==> src/rtl/pipe_pkg.sv <==
// Shared helpers for the elastic valid/ready pipeline.
package pipe_pkg;

    function automatic int count_w(input int depth, input int skid);
        return $clog2(depth + skid + 1);
    endfunction

endpackage

==> src/rtl/pipe_stage.sv <==
// One elastic pipeline stage: valid bit plus payload, loaded on ready, killed by flush.
module pipe_stage #(
    parameter int WIDTH = 32
) (
    input  logic             clk,
    input  logic             reset,
    input  logic             load,
    input  logic             kill,
    input  logic             valid_in,
    input  logic [WIDTH-1:0] data_in,
    output logic             valid_out,
    output logic [WIDTH-1:0] data_out
);

    logic             valid_q, valid_d;
    logic [WIDTH-1:0] payload_q, payload_d;

    // Payload only captures live entries so bubbles never overwrite held data.
    always_comb begin
        valid_d   = valid_q;
        payload_d = payload_q;
        if (kill) begin
            valid_d = 1'b0;
        end else if (load) begin
            valid_d = valid_in;
            if (valid_in) begin
                payload_d = data_in;
            end
        end
    end

    always_ff @(posedge clk or posedge reset) begin
        if (reset) begin
            valid_q   <= 1'b0;
            payload_q <= '0;
        end else begin
            valid_q   <= valid_d;
            payload_q <= payload_d;
        end
    end

    assign valid_out = valid_q;
    assign data_out  = payload_q;

endmodule

==> src/rtl/elastic_pipe.sv <==
// Parametrised valid/ready pipeline of DEPTH stages with an optional 1-entry input skid buffer.
module elastic_pipe
    import pipe_pkg::*;
#(
    parameter int WIDTH = 32,
    parameter int DEPTH = 2,
    parameter int SKID  = 1
) (
    input  logic                             clk,
    input  logic                             reset,
    input  logic                             flush,
    input  logic                             in_valid,
    output logic                             in_ready,
    input  logic [WIDTH-1:0]                 in_data,
    output logic                             out_valid,
    input  logic                             out_ready,
    output logic [WIDTH-1:0]                 out_data,
    output logic [count_w(DEPTH, SKID)-1:0]  count
);

    localparam int CW = count_w(DEPTH, SKID);

    if (DEPTH < 1 || (SKID != 0 && SKID != 1)) begin : g_bad_param
        $error("elastic_pipe: DEPTH must be >= 1 and SKID must be 0 or 1");
    end

    logic [DEPTH-1:0] v;
    logic [DEPTH:0]   rdy;
    logic [WIDTH-1:0] d [DEPTH];
    logic             src_valid;
    logic [WIDTH-1:0] src_data;
    logic             skid_cnt;
    logic [CW-1:0]    live;

    // Ready ripples from the output back toward stage 0.
    always_comb begin
        rdy        = '0;
        rdy[DEPTH] = out_ready;
        for (int unsigned k = 0; k < DEPTH; k++) begin
            rdy[DEPTH-1-k] = ~v[DEPTH-1-k] | rdy[DEPTH-k];
        end
    end

    if (SKID == 1) begin : g_skid
        logic             skid_valid_q, skid_valid_d;
        logic [WIDTH-1:0] skid_data_q, skid_data_d;

        always_comb begin
            skid_valid_d = skid_valid_q;
            skid_data_d  = skid_data_q;
            if (flush) begin
                skid_valid_d = 1'b0;
            end else if (skid_valid_q) begin
                if (rdy[0]) begin
                    skid_valid_d = 1'b0;
                end
            end else if (in_valid && !rdy[0]) begin
                skid_valid_d = 1'b1;
                skid_data_d  = in_data;
            end
        end

        always_ff @(posedge clk or posedge reset) begin
            if (reset) begin
                skid_valid_q <= 1'b0;
                skid_data_q  <= '0;
            end else begin
                skid_valid_q <= skid_valid_d;
                skid_data_q  <= skid_data_d;
            end
        end

        // A held skid entry always goes ahead of new input to keep FIFO order.
        assign in_ready  = ~skid_valid_q & ~flush;
        assign src_valid = skid_valid_q | in_valid;
        assign src_data  = skid_valid_q ? skid_data_q : in_data;
        assign skid_cnt  = skid_valid_q;
    end else begin : g_noskid
        assign in_ready  = rdy[0] & ~flush;
        assign src_valid = in_valid;
        assign src_data  = in_data;
        assign skid_cnt  = 1'b0;
    end

    for (genvar i = 0; i < DEPTH; i++) begin : g_stage
        logic             vi;
        logic [WIDTH-1:0] di;
        if (i == 0) begin : g_first
            assign vi = src_valid;
            assign di = src_data;
        end else begin : g_next
            assign vi = v[i-1];
            assign di = d[i-1];
        end
        pipe_stage #(.WIDTH(WIDTH)) u_stage (
            .clk       (clk),
            .reset     (reset),
            .load      (rdy[i]),
            .kill      (flush),
            .valid_in  (vi),
            .data_in   (di),
            .valid_out (v[i]),
            .data_out  (d[i])
        );
    end

    always_comb begin
        live = CW'(skid_cnt);
        for (int unsigned i = 0; i < DEPTH; i++) begin
            live = live + CW'(v[i]);
        end
    end

    assign count     = live;
    assign out_valid = v[DEPTH-1] & ~flush;
    assign out_data  = d[DEPTH-1];

endmodule

==> config.mk <==
export PLATFORM = ihp-sg13g2
export DESIGN_NAME = elastic_pipe
export DESIGN_NICKNAME = d
export VERILOG_FILES = /design/src/rtl/pipe_pkg.sv /design/src/rtl/pipe_stage.sv /design/src/rtl/elastic_pipe.sv
export SDC_FILE = /design/constraint.sdc
export NUM_CORES = 1
export LEC_CHECK = 0
export BUFFER_PORTS_ARGS = -buffer_cell sg13g2_buf_4
export CORE_MARGIN = 35
export CORE_UTILIZATION = 35
export DETAILED_ROUTE_END_ITERATION = 10
export HOLD_SLACK_MARGIN = 0.15
export PLACE_DENSITY = 0.55
export SETUP_SLACK_MARGIN = 0.5
export SLEW_MARGIN = 20
export SYNTH_ARGS = -nofsm -noshare
export SYNTH_HDL_FRONTEND = slang
export SYNTH_SLANG_ARGS = --single-unit
==> constraint.sdc <==
create_clock -name clk -period 5.08 [get_ports clk]
set_input_delay 0.762 -clock clk [delete_from_list [all_inputs] [get_ports clk]]
set_output_delay 0.762 -clock clk [all_outputs]
set_load 0.1 [all_outputs]
==> flow_summary.json, run 1 <==
{
  "antenna_found_initial": 0,
  "grt_pass1_wl_um": 19300,
  "slew_headroom_pct": 84.3,
  "swShare_pct": 24.8,
  "synthXorXnorAreaFrac_pct": 0.379,
  "hp-class": "flop to flop",
  "r2r-start": "g_stage[0].u_stage.valid_out",
  "path_class": "primary input to asynchronous set/reset pin",
  "area_growth_syn_to_layout_pct": 23.5,
  "ir_drop_mv": 2.78,
  "combPwrFrac_pct": 20.4,
  "ctsResizeCount": 0,
  "synth_compound_area_share_pct": 0.473,
  "seqPwrFrac_pct": 51.4,
  "grt_pass1_vias": 2656,
  "start_util_pct": 36.1,
  "p_sw_mw": 0.623,
  "cp-start-kind": "primary input",
  "hold_ws_ns": 0.313,
  "endpoint_kind": "asynchronous set/reset pin",
  "crit_arrival_ns": 2.02,
  "clkTransAtPathRegs_ns": 0.03,
  "htreeDepth": 4,
  "yosysSeqAreaShare_pct": 63.2,
  "overflow": 0,
  "wirelength_um": 13100,
  "synth_top_area_share_pct": 63.2,
  "setup_viol": 0,
  "finalCritPeriodShare_pct": 37.4,
  "crit_start": "reset",
  "synth_nets": 301,
  "core_area_um2": 21200,
  "antenna_left": 0,
  "status": "finished, violations left",
  "clkPwrFrac_pct": 28.2,
  "num_vias": 2284,
  "dpl-instance-area_um2": 8650,
  "drv_fanout": 1,
  "timing_hold_violations_final": 0,
  "clkSinkCount": 99,
  "synthSimpleGateAreaFrac_pct": 1.47,
  "avgRoutedWirePerCell_um": 34.3,
  "fmax_mhz": 526,
  "postCtsSetupRepairBufs": 0,
  "cts-buffers-inserted": 17,
  "critPathRequiredTime_ns": 5.20,
  "p_int_mw": 1.89,
  "cellLeakagePower_nw": 814,
  "netlist_area_um2": 7670,
  "synth_seq_cells": 99,
  "rsz0062_at_grt": "false",
  "synth.distinct_cells": 19,
  "die_h_um": 218,
  "holdBufCountCts": 0,
  "first_pass_iters": 4,
  "tap-cell-count": 0,
  "rows": 38,
  "place.gp.congestion": 0.514,
  "setup_tns_ns": 0,
  "grt_usage_pct": 3.68,
  "violations": "fanout limit",
  "skew_ns": 0.00367,
  "drv_cap": 0,
  "yosysWarnings": 1,
  "synth.area.top_cells": "dfrbpq_1 63%, mux2_1 30%, buf_16 1.8%",
  "path_max_fanout": 8,
  "tritoncts": "built",
  "nNetsFinal": 408,
  "total_power_mw": 2.51,
  "die_w_um": 218,
  "drv_slew": 0,
  "insertion_delay_ns": 0.29,
  "synthCells": 264,
  "grt_max_degree": 17,
  "final_area_um2": 9470,
  "drtIter0Drc": 53,
  "drc": 0,
  "powerDensity_nw_per_um2": 265,
  "drive_gt1_share_pct": 24.1,
  "tightest_slew_ns": 0.394,
  "syn_area_per_cell_um2": 29.1,
  "min_period_ns": 1.90,
  "routed_via_density": 5.98,
  "port_buffers": 72,
  "dpl.hpwl_um": 10400,
  "n_antenna_cell": 0,
  "ctsRootBufferMaster": "buf_8",
  "die_area_um2": 47500,
  "io_pins": 73,
  "synth_top_cell_by_area": "dfrbpq_1",
  "min-delay-start": "g_stage[0].u_stage.data_out[14]",
  "synth_comb_area_leader": "multiplexers",
  "muxShareOfSynthArea_pct": 30.3,
  "clock_path_buffers": 2
}
## layout by cell type (no fill, tap or decap), drive strengths merged
master / synthesis / final
nor2: 3 / 3
or4: 1 / 1
nor3: 1 / 1
a21oi: 4 / 4
buf: 16 / 121
inv: 4 / 17
or2: 1 / 1
nor2b: 1 / 1
nand3b: 2 / 2
mux2: 128 / 128
nand2b: 2 / 2
xnor2: 2 / 2
dfrbpq: 99 / 99
## per-stage QoR
step	instances	util, %	setup WS, ns
after floorplan	264	-	2.41
after global placement	352	40.7	2.92
after detailed placement	352	40.7	2.84
after CTS	382	44.6	3.14
after global routing	382	44.6	3.07
final	382	44.6	3.18
## power groups by stage
| stage | Clock (mW) | Sequential, mW | Combinational, mW |
|---|---|---|---|
| 3_3_place_gp | 0 | 1.30 | 0.519 |
| 4_1_cts | 0.723 | 1.30 | 0.522 |
| 2_1_floorplan | 0 | 1.55 | 0.111 |
| 6_report | 0.710 | 1.29 | 0.511 |
| 3_5_place_dp | 0 | 1.30 | 0.521 |
| 5_1_grt | 0.750 | 1.31 | 0.535 |
## layer usage
| metal | wire length (um) | vias up | global-route usage (%) | part of all wire [%] |
|---|---|---|---|---|
| Metal1 | - | 1243 | - | - |
| Metal2 | 5940 | 1039 | 7.23 | 45 |
| Metal3 | 7170 | 2 | 7.42 | 55 |
| Metal4 | 7 | 0 | 0 | 0.053 |
| Metal5 | 0 | - | 0 | 0 |
## worst max-delay path, stage by stage
cell,delay [ns]
buf_4,0.06
inv_1,0.10
buf_1,0.20
buf_1,0.19
buf_1,0.24
buf_1,0.25
buf_1,0.23
## worst paths after layout
| path | end | slack [ns] | cells after the start |
|---|---|---|---|
| worst max-delay path | g_skid.skid_data_q[27] | 3.18 | 7 |
| worst min-delay path | g_stage[1].u_stage.data_out[14] | 0.31 | 1 |
| worst max register to register | g_stage[1].u_stage.data_out[2] | 3.57 | 5 |
| worst min register to register | g_stage[1].u_stage.data_out[14] | 0.31 | 1 |
| max in group clk | in_ready | 3.24 | 3 |
| min in group asynchronous | g_skid.skid_data_q[22] | 0.76 | 2 |
## sequential cells by signal (all words and copies together) (netlist names)
register                   flops
g_skid.skid_valid_q            1
g_stage.u_stage.data_out      64
g_stage.u_stage.valid_out      2
g_skid.skid_data_q            32
## logic make-up (layout without fill, tap and decap cells)
kind of cell           Yosys count  count (layout)
XOR/XNOR                         2               2
multiplexers                   128             128
AND/OR/NAND/NOR                 11              11
buffers and inverters           20             138
flip-flops                      99              99
AO/OA/AOI/OAI                    4               4
## synthesized netlist by cell type
library cell  count
a21oi_1           4
dfrbpq_1         99
or2_1             1
inv_1             4
buf_2             5
nor2b_1           1
or4_1             1
mux2_1          126
nor3_1            1
buf_1             3
mux2_2            2
nand2b_2          1
buf_4             3
nor2_1            3
nand3b_1          2
buf_16            3
nand2b_1          1
buf_8             2
xnor2_1           2
## final cells by class
class                   count  area, um2
clock buffers              17        749
clock inverters            13       70.8
fillers                  1199      11800
inverters                   4       21.8
multi-input cells         145       2500
flip-flops and latches     99       4850
repair buffers            104       1280
(Power assumes the default switching activity.)
==> inputs of run 2 (changes only) <==
==> constraint.sdc (replaced) <==
create_clock -name clk -period 1.8 [get_ports clk]
set_input_delay 0.27 -clock clk [delete_from_list [all_inputs] [get_ports clk]]
set_output_delay 0.27 -clock clk [all_outputs]
set_load 0.1 [all_outputs]
==> flow_summary.json, run 2 (synthesis results as in run 1) <==
{
  "status": "finished, violations left",
  "violations": "fanout limit",
  "drv_fanout": 1,
  "die_area_um2": 47500,
  "mostFrequentLayoutCells": "126 x mux2_1, 99 x dfrbpq_1, 73 x buf_4",
  "ctsRootBufferMaster": "buf_8",
  "tritoncts": "built",
  "final_common_cell": "mux2_1",
  "port_buffers": 72,
  "num_vias": 2398,
  "wirelength_um": 13500,
  "rsz0062_at_grt": "false",
  "skew_ns": 0.0157,
  "drtIter0Drc": 89,
  "finalCritPeriodShare_pct": 67.1,
  "endpoint_kind": "primary output",
  "stdcell_count": 416,
  "final_area_um2": 10000,
  "rows": 38,
  "clock_path_buffers": 2,
  "path_cells": "xnor2_1 -> xnor2_1 -> buf_8",
  "path_class": "flop to primary output",
  "fmax_mhz": 828,
  "drive_gt1_share_pct": 24.0,
  "clkSinkCount": 99,
  "area_growth_syn_to_layout_pct": 30.6,
  "place.gp.congestion": 0.505,
  "slew_headroom_pct": 84.9,
  "n_antenna_cell": 0,
  "grt_pass1_vias": 2883,
  "path_max_fanout": 5,
  "nNetsFinal": 442,
  "powerDensity_nw_per_um2": 714,
  "dp.cells": 360,
  "timing_hold_violations_final": 0,
  "start_util_pct": 36.1,
  "io_pins": 73,
  "avgRoutedWirePerCell_um": 32.5,
  "core_area_um2": 21200,
  "grt_usage_pct": 3.90,
  "cp-start-kind": "flop",
  "min_period_ns": 1.21,
  "crit_path_top_delay_cell": "dfrbpq_1",
  "insertion_delay_ns": 0.30,
  "grt_pass1_wl_um": 20700,
  "die_w_um": 218,
  "largest_reg_flops": 64,
  "dpl.hpwl_um": 10700,
  "tap-cell-count": 0,
  "routed_via_density": 5.76,
  "grt_max_degree": 17,
  "overflow": 0,
  "drv_slew": 0,
  "path_delay_family": "XOR/XNOR gates",
  "setup_viol": 0,
  "first_pass_iters": 3,
  "drc": 0,
  "dpl-instance-area_um2": 8780,
  "cellLeakagePower_nw": 793,
  "slowest_delay_ns": 0.24,
  "crit_arrival_ns": 0.94,
  "die_h_um": 218,
  "hp-class": "primary input to flop",
  "cts-buffers-inserted": 17,
  "antenna_left": 0,
  "total_power_mw": 7.15,
  "ir_drop_mv": 3.17,
  "antenna_found_initial": 0,
  "tightest_slew_ns": 0.379,
  "critPathRequiredTime_ns": 1.53,
  "clkTransAtPathRegs_ns": 0.03,
  "setup_tns_ns": 0,
  "drv_cap": 0,
  "crit_buf_inv": 1,
  "crit_path_frequent_cell": "xnor2_1",
  "htreeDepth": 4
}
==> run 2: cell count changes in the layout (fill, tap and decap cells not counted) <==
cell,before,now
buf_4,72,73
inv_1,17,16
dlygate4sd3_1,0,23
a21oi_2,0,1
a21oi_1,4,3
buf_8,1,5
buf_1,32,37
inv_4,0,1
buf_2,0,1
==> run 2: cell type report <==
cell class / count / area (um2)
fillers: 1161 / 11200
inverters: 4 / 27.2
clock buffers: 17 / 749
repair buffers: 138 / 1810
clock inverters: 13 / 70.8
flip-flops and latches: 99 / 4850
multi-input cells: 145 / 2510
==> run 2: metal layers <==
layer   global-route usage (%)  wire length, um
Metal2                    8.95             7100
Metal3                    6.85             6440
Metal4                       0                1
Metal5                       0                0
==> run 2: metrics by stage <==
step | utilization (%) | hold WS [ns] | setup slack [ns]
5_1_grt | 47.2 | 0.154 | 0.507
3_5_place_dp | 41.3 | 0.303 | 0.380
3_3_place_gp | 41.3 | 0.308 | 0.464
4_1_cts | 45.6 | 0.151 | 0.538
6_report | 47.2 | 0.179 | 0.592
2_1_floorplan | - | 0.299 | 0.506
==> run 2: worst paths after layout <==
check,start,end,slack [ns],cells after the start
max,g_stage[1].u_stage.valid_out,count[0],0.59,3
min,in_data[7],g_skid.skid_data_q[7],0.18,2
max reg2reg,g_stage[1].u_stage.valid_out,g_skid.skid_data_q[10],0.61,4
min reg2reg,g_stage[0].u_stage.data_out[25],g_stage[1].u_stage.data_out[25],0.30,1
max in group asynchronous,reset,g_stage[0].u_stage.data_out[1],1.06,4
min in group asynchronous,reset,g_stage[1].u_stage.data_out[18],0.35,3
==> run 2: where the power goes <==
| group | total (mW) | internal, mW | switching (mW) |
|---|---|---|---|
| registers | 3.65 | 3.49 | 0.154 |
| logic | 1.49 | 0.527 | 0.960 |
| clock network | 2.01 | 1.35 | 0.663 |
==> run 2: repair_timing <==
action,in CTS,in global routing
hold buffers,3,20
hold endpoints to repair,4,20
resized for setup,0,2
endpoints found under the setup margin,14,3
setup buffers,3,0
==> inputs of run 3 (changes only) <==
--- a/config.mk
+++ b/config.mk
@@ -10,7 +10,7 @@
 export CORE_UTILIZATION = 35
 export DETAILED_ROUTE_END_ITERATION = 10
 export HOLD_SLACK_MARGIN = 0.15
-export PLACE_DENSITY = 0.55
+export PLACE_DENSITY = 0.57
 export SETUP_SLACK_MARGIN = 0.5
 export SLEW_MARGIN = 20
 export SYNTH_ARGS = -nofsm -noshare
==> constraint.sdc (replaced) <==
create_clock -name clk -period 1.11 [get_ports clk]
set_input_delay 0.1665 -clock clk [delete_from_list [all_inputs] [get_ports clk]]
set_output_delay 0.1665 -clock clk [all_outputs]
set_load 0.1 [all_outputs]
==> flow_summary.json, run 3 (synthesis results as in run 1) <==
{
  "crit_path_frequent_cell": "buf_1",
  "skew_ns": 0.00303,
  "antenna_left": 0,
  "clkPwrFrac_pct": 25.0,
  "powerDensity_nw_per_um2": 1060,
  "endpoint_kind": "flop",
  "fin_ws_ns": -0.0144,
  "num_vias": 2760,
  "grt_max_degree": 17,
  "path_cells": "buf_8 -> nand2b_2 -> buf_1 -> buf_2 -> buf_1 -> buf_1 -> buf_1 -> buf_1 -> buf_1 -> buf_2 -> nor3_2",
  "io_pins": 73,
  "path_class": "flop to flop",
  "nFillCells": 1014,
  "hp-class": "primary input to asynchronous set/reset pin",
  "area_growth_syn_to_layout_pct": 60.4,
  "dp.cells": 359,
  "drtIter0Drc": 106,
  "drv_cap": 0,
  "first_pass_iters": 4,
  "combPwrFrac_pct": 28.0,
  "start_util_pct": 36.1,
  "n_antenna_cell": 0,
  "clkTransAtPathRegs_ns": 0.03,
  "slew_headroom_pct": 90.7,
  "metal4_wirelength_um": 55,
  "violations": "fanout limit, setup timing",
  "avgRoutedWirePerCell_um": 32.2,
  "rows": 38,
  "seqPwrFrac_pct": 47.0,
  "p_sw_mw": 3.12,
  "drt-metal2-wl_um": 8440,
  "finalCoreUtilization_pct": 57.9,
  "overflow": 0,
  "mostFrequentLayoutCells": "126 x mux2_1, 70 x buf_1, 65 x dfrbpq_1",
  "critPathRequiredTime_ns": 1.28,
  "port_buffers": 72,
  "cellLeakagePower_nw": 710,
  "crit_arrival_ns": 1.29,
  "wirelength_um": 15800,
  "grt_pass1_wl_um": 23500,
  "die_area_um2": 47500,
  "slowest_delay_ns": 0.21,
  "cp-start-kind": "flop",
  "tap-cell-count": 0,
  "grt_usage_pct": 4.44,
  "tritoncts": "built",
  "swShare_pct": 23.9,
  "routed_via_density": 5.61,
  "final_common_cell": "mux2_1",
  "timing_hold_violations_final": 0,
  "antenna_found_initial": 0,
  "tightest_slew_ns": 0.234,
  "largest_reg_flops": 64,
  "core_area_um2": 21200,
  "drc": 0,
  "finalCritPeriodShare_pct": 101,
  "clock_path_buffers": 2,
  "drv_fanout": 1,
  "hold_ws_ns": 0.162,
  "metal3WireLength_um": 7320,
  "clkSinkCount": 99,
  "insertion_delay_ns": 0.30,
  "nNetsFinal": 518,
  "ir_drop_mv": 10.6,
  "min_period_ns": 1.12,
  "drv_slew": 0,
  "path_max_fanout": 3,
  "stdcell_count": 492,
  "total_power_mw": 13.0,
  "pre_cts_ws_ns": 0.0357,
  "dpl.hpwl_um": 10500,
  "crit_path_top_delay_cell": "dfrbpq_2",
  "die_w_um": 218,
  "cts-buffers-inserted": 17,
  "grt_pass1_vias": 3164,
  "drive_gt1_share_pct": 34.8,
  "setup_viol": 1,
  "fmax_mhz": 889,
  "place.gp.congestion": 0.520,
  "rsz0062_at_grt": "true",
  "die_h_um": 218,
  "ctsRootBufferMaster": "buf_8",
  "status": "finished, violations left",
  "htreeDepth": 4,
  "p_int_mw": 9.92
}
[run 3: cell types whose count changed in the layout (fill, tap and decap cells not counted), moves of 16 or more]
| cell | change |
|---|---|
| dfrbpq_2 | +34 |
| dfrbpq_1 | -34 |
| buf_4 | -36 |
| buf_16 | +40 |
| buf_1 | +33 |
| buf_8 | +16 |
[run 3: metrics by stage]
step	TNS [ns]	area, um2
floorplan	-0.0437	7790
global placement	0	8930
detailed placement	0	8930
CTS	0	11900
global route	-0.500	12300
finish	-0.0144	12300
[run 3: worst paths after layout]
check / from / endpoint / slack [ns] / depth (start not counted)
hold / removal: reset / g_stage[1].u_stage.data_out[7] / 0.16 / 3
max in group asynchronous: reset / g_stage[0].u_stage.data_out[26] / 0.65 / 4
min in group clk: in_data[21] / g_stage[0].u_stage.data_out[21] / 0.17 / 3
setup / recovery: g_stage[1].u_stage.valid_out / g_skid.skid_valid_q / -0.01 / 11
setup reg to reg: g_stage[1].u_stage.valid_out / g_skid.skid_valid_q / -0.01 / 11
hold reg to reg: g_stage[0].u_stage.data_out[11] / g_stage[1].u_stage.data_out[11] / 0.31 / 1
[run 3: final cells by class]
class / count / area (um2) / share of cell area (%)
multi-input combinational: 145 / 2530 / 20.5
clock buffer: 17 / 749 / 6.09
timing repair buffer: 214 / 4000 / 32.6
sequential: 99 / 4910 / 39.9
inverter: 4 / 36.3 / 0.295
clock inverter: 13 / 70.8 / 0.575
[run 3: worst max-delay path: cells and delay by family, from the launching register on]
kind	cells	cell delay, ns
buffers and inverters	9	0.63
flip-flops	1	0.21
AND/OR/NAND/NOR	2	0.16
[run 3: power groups by stage]
stage	combinational, mW	clock, mW	sequential [mW]
finish	3.66	3.26	6.13
global route	3.80	3.45	6.19
CTS	3.48	3.32	6.11
detailed placement	2.42	0	5.95
global placement	2.42	0	5.94
floorplan	0.524	0	7.09
[run 3: metal layers]
metal	share of wire, %	up-vias	global-route usage, %
Metal2	53	1272	10.3
Metal4	0.35	0	0
Metal3	46	16	7.71
Metal1	-	1472	-
Metal5	0	-	0
[run 3: repair_timing]
| action | 4_1_cts | 5_1_grt |
|---|---|---|
| setup buffers | 55 | 14 |
| hold buffers | 34 | 0 |
| pin swaps | 6 | 5 |
| setup endpoints to repair | 134 | 135 |
| gates resized for setup | 121 | 20 |
| hold endpoints to repair | 37 | 0 |
